`src/rtl/updown_blink_ctrl.sv`:
```
// Up/down blinker controller: press detection, hold-to-auto-repeat, saturating
// rate-level stepping, both-buttons return to default, and the LED toggle counter.
module updown_blink_ctrl #(
   parameter int BASE_HALF     = 128,
   parameter int LEVEL_W       = 3,
   parameter int DEFAULT_LEVEL = 3,
   parameter int HOLD_CYCLES   = 20,
   parameter int REPEAT_CYCLES = 5,
   parameter int CNT_W         = 21
) (
   input  logic               clk,
   input  logic               rst,
   input  logic               btn_up,
   input  logic               btn_down,
   output logic               led,
   output logic [LEVEL_W-1:0] level,
   output logic               level_chg,
   output logic               at_min,
   output logic               at_max
);

   localparam logic [LEVEL_W-1:0] MAX_LEVEL = '1;
   localparam logic [LEVEL_W-1:0] DEF_LVL   = LEVEL_W'(DEFAULT_LEVEL);
   localparam int                 HOLD_W    = $clog2(HOLD_CYCLES);
   localparam int                 REP_W     = $clog2(REPEAT_CYCLES + 1);
   localparam logic [HOLD_W-1:0]  HOLD_LAST = HOLD_W'(HOLD_CYCLES - 1);
   localparam logic [REP_W-1:0]   REP_LAST  = REP_W'(REPEAT_CYCLES - 1);
   localparam logic [CNT_W-1:0]   BASE      = CNT_W'(BASE_HALF);

   typedef enum logic [1:0] {IDLE, HOLD, REPEAT, BOTH} state_t;

   state_t              state, state_nxt;
   logic                dir, dir_nxt;
   logic [LEVEL_W-1:0]  level_nxt;
   logic [HOLD_W-1:0]   hold_cnt, hold_nxt;
   logic [REP_W-1:0]    rep_cnt, rep_nxt;
   logic [CNT_W-1:0]    per_cnt, half;
   logic                held;

   function automatic logic [LEVEL_W-1:0] sat_step(input logic [LEVEL_W-1:0] l,
                                                   input logic               up);
      if (up)
         return (l == MAX_LEVEL) ? l : l + LEVEL_W'(1);
      return (l == '0) ? l : l - LEVEL_W'(1);
   endfunction

   assign held   = dir ? btn_up : btn_down;
   assign half   = BASE >> level;
   assign at_min = (level == '0);
   assign at_max = (level == MAX_LEVEL);

   always_comb begin
      state_nxt = state;
      dir_nxt   = dir;
      level_nxt = level;
      hold_nxt  = hold_cnt;
      rep_nxt   = rep_cnt;
      case (state)
         IDLE: begin
            if (btn_up && btn_down) begin
               level_nxt = DEF_LVL;
               state_nxt = BOTH;
            end else if (btn_up || btn_down) begin
               dir_nxt   = btn_up;
               level_nxt = sat_step(level, btn_up);
               hold_nxt  = '0;
               state_nxt = HOLD;
            end
         end
         HOLD, REPEAT: begin
            if (btn_up && btn_down) begin
               level_nxt = DEF_LVL;
               state_nxt = BOTH;
            end else if (!held) begin
               state_nxt = IDLE;
            end else if (state == HOLD) begin
               if (hold_cnt == HOLD_LAST) begin
                  level_nxt = sat_step(level, dir);
                  rep_nxt   = '0;
                  state_nxt = REPEAT;
               end else begin
                  hold_nxt = hold_cnt + HOLD_W'(1);
               end
            end else if (rep_cnt == REP_LAST) begin
               level_nxt = sat_step(level, dir);
               rep_nxt   = '0;
            end else begin
               rep_nxt = rep_cnt + REP_W'(1);
            end
         end
         BOTH: begin
            if (!btn_up && !btn_down)
               state_nxt = IDLE;
         end
         default: state_nxt = IDLE;
      endcase
   end

   // A level change restarts the half-period and holds led, overriding terminal count
   always_ff @(posedge clk) begin
      if (!rst) begin
         state     <= IDLE;
         dir       <= 1'b0;
         level     <= DEF_LVL;
         level_chg <= 1'b0;
         hold_cnt  <= '0;
         rep_cnt   <= '0;
         per_cnt   <= '0;
         led       <= 1'b0;
      end else begin
         state     <= state_nxt;
         dir       <= dir_nxt;
         level     <= level_nxt;
         level_chg <= (level_nxt != level);
         hold_cnt  <= hold_nxt;
         rep_cnt   <= rep_nxt;
         if (level_nxt != level) begin
            per_cnt <= '0;
         end else if (per_cnt == half - CNT_W'(1)) begin
            led     <= ~led;
            per_cnt <= '0;
         end else begin
            per_cnt <= per_cnt + CNT_W'(1);
         end
      end
   end

endmodule

```
`config.mk`:
```
export PLATFORM = asap7
export DESIGN_NAME = updown_blink_ctrl
export DESIGN_NICKNAME = d
export VERILOG_FILES = /design/src/rtl/updown_blink_ctrl.sv
export SDC_FILE = /design/constraint.sdc
export NUM_CORES = 1
export LEC_CHECK = 0
export BUFFER_PORTS_ARGS = -buffer_cell BUFx4_ASAP7_75t_R
export CAP_MARGIN = 0
export CORE_MARGIN = 2
export CORE_UTILIZATION = 45
export CORNER = TC
export CTS_BUF_LIST = BUFx8_ASAP7_75t_R
export DETAILED_ROUTE_END_ITERATION = 6
export PLACE_DENSITY = 0.71
export SETUP_SLACK_MARGIN = 5.0
export SYNTH_ARGS = -nofsm -noshare
export SYNTH_HDL_FRONTEND = slang
export SYNTH_SLANG_ARGS = --single-unit
```
`constraint.sdc`:
```
# times in ps, capacitances in fF
create_clock -name clk -period 655 [get_ports clk]
set_clock_uncertainty 10 [all_clocks]
set_input_delay 0 -clock clk [delete_from_list [all_inputs] [get_ports clk]]
set_output_delay 0 -clock clk [all_outputs]
set_load 10 [all_outputs]
```
==> impl_metrics.toml <==
[cts]
max-clock-path-buffers = 2
clk_latency_ps = 48
cts_root_buffer = "BUFx8"
cts_made_buffers = 5
cts_tree = "built"
clock_sinks = 37
cts_setup_buffers = 0
path_clk_slew_ps = 15
htree_levels = 2

[routing]
drtIter0Drc = 124
via_per_inst = 7.24
drt_pass1_iterations = 2
routed_wl_um = 712
routedWlPerCell_um = 1.80
ant_nets = 0
drcViolationCount = 0
vias = 2869

[synth]
yosysMostFrequentCell = "DFFHQNx1"
synth_ff_type = "DFFHQNx1"
synth_cell_type_count = 37
yosys.area.top_type_share = 0.271
ys_seq_elements = 37
synth_common_cells = "DFFHQNx1, AND2x2, AND3x1"
synthTopCellsByArea = "DFFHQNx1, AND2x2, AND3x1"
yosysWarnings = 1
syn_inst = 322
syn_area_um2 = 39.9
synth_fp_nets = 326
synth_top_area_cell = "DFFHQNx1"
ys_seq_area_frac = 0.271
syn_avg_cell_area_um2 = 0.124
async_flop_share = 0

[sta]
rsz0062_at_grt = "no"
max_clock_freq_ghz = 2.00
period_needed_ps = 501
fin_tns_setup_ps = 0
slew_viol_final = 0
tightest_slew_ps = 174
whs_ps = 5.02
max-slew-margin-rel = 0.457
fin_crit_sh = 0.765
layout_setup_ws_ps = 154
finalSetupViolations = 0
final-hold-violation-count = 0

[global_route]
overflow = 0
grt_max_degree = 24
grt_pass1_wl_um = 1180
grt.total_usage = 0.0480
first_global_vias = 2608

[floorplanning]
die_width_um = 13.4
start_util = 0.465
core_um2 = 85.8
rows = 34
ios = 11
die_y_um = 13.4
dieArea_um2 = 180

[setup_path]
critPathTopFamily = "simple AND/OR/NAND/NOR gates"
worst_setup_path_end_kind = "register"
slowest_delay_ps = 125
cp-start-kind = "register"
crit_chain = "INVx1 -> AO21x1 -> AO222x2 -> NAND3x1 -> OA31x2 -> AND5x1 -> AND3x1"
critical_path_required_ps = 681
critPathMaxFanout = 23
arrival_ps = 527
path_buf_inv = 1
cp_slowest_cell = "DFFHQNx1"
crit_type = "reg -> reg"

[power]
total_power_mw = 0.205
powerDensity_nw_per_um2 = 4760
vdd_drop_max_mv = 1.04
p_leak_nw = 39.3

[placement]
place_ws_ps = 156
io_buffers = 10
dpl_cell_area_um2 = 41.6
dpl.hpwl_um = 511
place_congestion = 0.552

[status]
status = "finished clean"

[final_layout]
drive_above_1_share = 0.354
final_area_um2 = 43.1
fillers = 453
layout.nets = 331
area_delta_synth_final_pct = 8.08
antenna_cells = 0

[flow_run]
maxCapViolCount = 0

[hold_path]
hold_path.class = "in -> reg"
## layout by cell type (no fill, tap or decap), drive strengths merged, types with 3 or more instances in the layout
master  synthesis  layout
DFFHQN         37      37
AND2           34      34
INV            23      25
AND3           24      24
AO21           22      22
BUF            17      21
NAND2          18      18
OA21           18      18
OR3            14      14
XOR2           13      13
OAI21          11      11
AND4           11      11
OR2             8       8
OR4             8       8
NOR2            7       7
AOI21           7       7
AND5            7       7
OR5             5       5
NAND3           5       5
OA31            4       4
XNOR2           4       4
OA211           4       4
AOI211          3       3
## area by class of cell
type | instances | area [um2] | area share
clock buffer | 6 | 1.05 | 0.0244
clock inverter | 2 | 0.117 | 0.00271
inverter | 23 | 1.01 | 0.0233
multi-input combinational | 245 | 26.8 | 0.621
sequential | 37 | 10.8 | 0.250
tap | 68 | 1.98 | 0.0460
timing repair buffer | 15 | 1.39 | 0.0321
## routing by layer
metal / wire (um) / track usage
M7: 0 / 0
M6: 0 / 0
M5: 10 / 0.00904
M4: 53 / 0.0157
M3: 333 / 0.0907
M2: 313 / 0.117
## kinds of logic (layout without fill, tap and decap cells)
kind of cell,Yosys count,after routing,synth area share
buffers and inverters,40,46,0.0581
flip-flops,37,37,0.271
AND/OR/NAND/NOR,142,142,0.340
XOR/XNOR,17,17,0.0684
AO/OA/AOI/OAI,86,86,0.263
## repair_timing
item	4_1_cts	5_1_grt
endpoints found under the hold margin	12	0
hold buffers	5	0
gates resized for setup	0	0
## worst min-delay path: stages
cell and delay, ps:
BUFx4 30, INVx1 14, AO21x1 20, AOI21x1 10
## flip-flops by register name (all words and copies together), names as in the netlist
signal	count
level_chg	1
state	2
led	1
rep_cnt	3
level	3
per_cnt	21
hold_cnt	5
dir	1
## where the power goes
part           leakage (nW)  switching, mW  internal, mW
combinational          29.6         0.0374        0.0328
sequential             8.14        0.00800        0.0713
clock                  1.53         0.0238        0.0319
## worst paths after layout
kind / startpoint / endpoint / slack [ps] / cells after the start
worst max-delay path: level[1] / per_cnt[6] / 154 / 7
worst min-delay path: btn_up / dir / 5 / 4
worst max register to register: level[1] / per_cnt[6] / 154 / 7
worst min register to register: per_cnt[10] / per_cnt[10] / 62 / 2
## per-stage QoR
stage,std cells,utilization
3_5_place_dp,383,0.485
6_report,396,0.503
3_3_place_gp,383,0.485
5_1_grt,396,0.503
2_1_floorplan,322,-
4_1_cts,396,0.503
(Power assumes the default switching activity.)
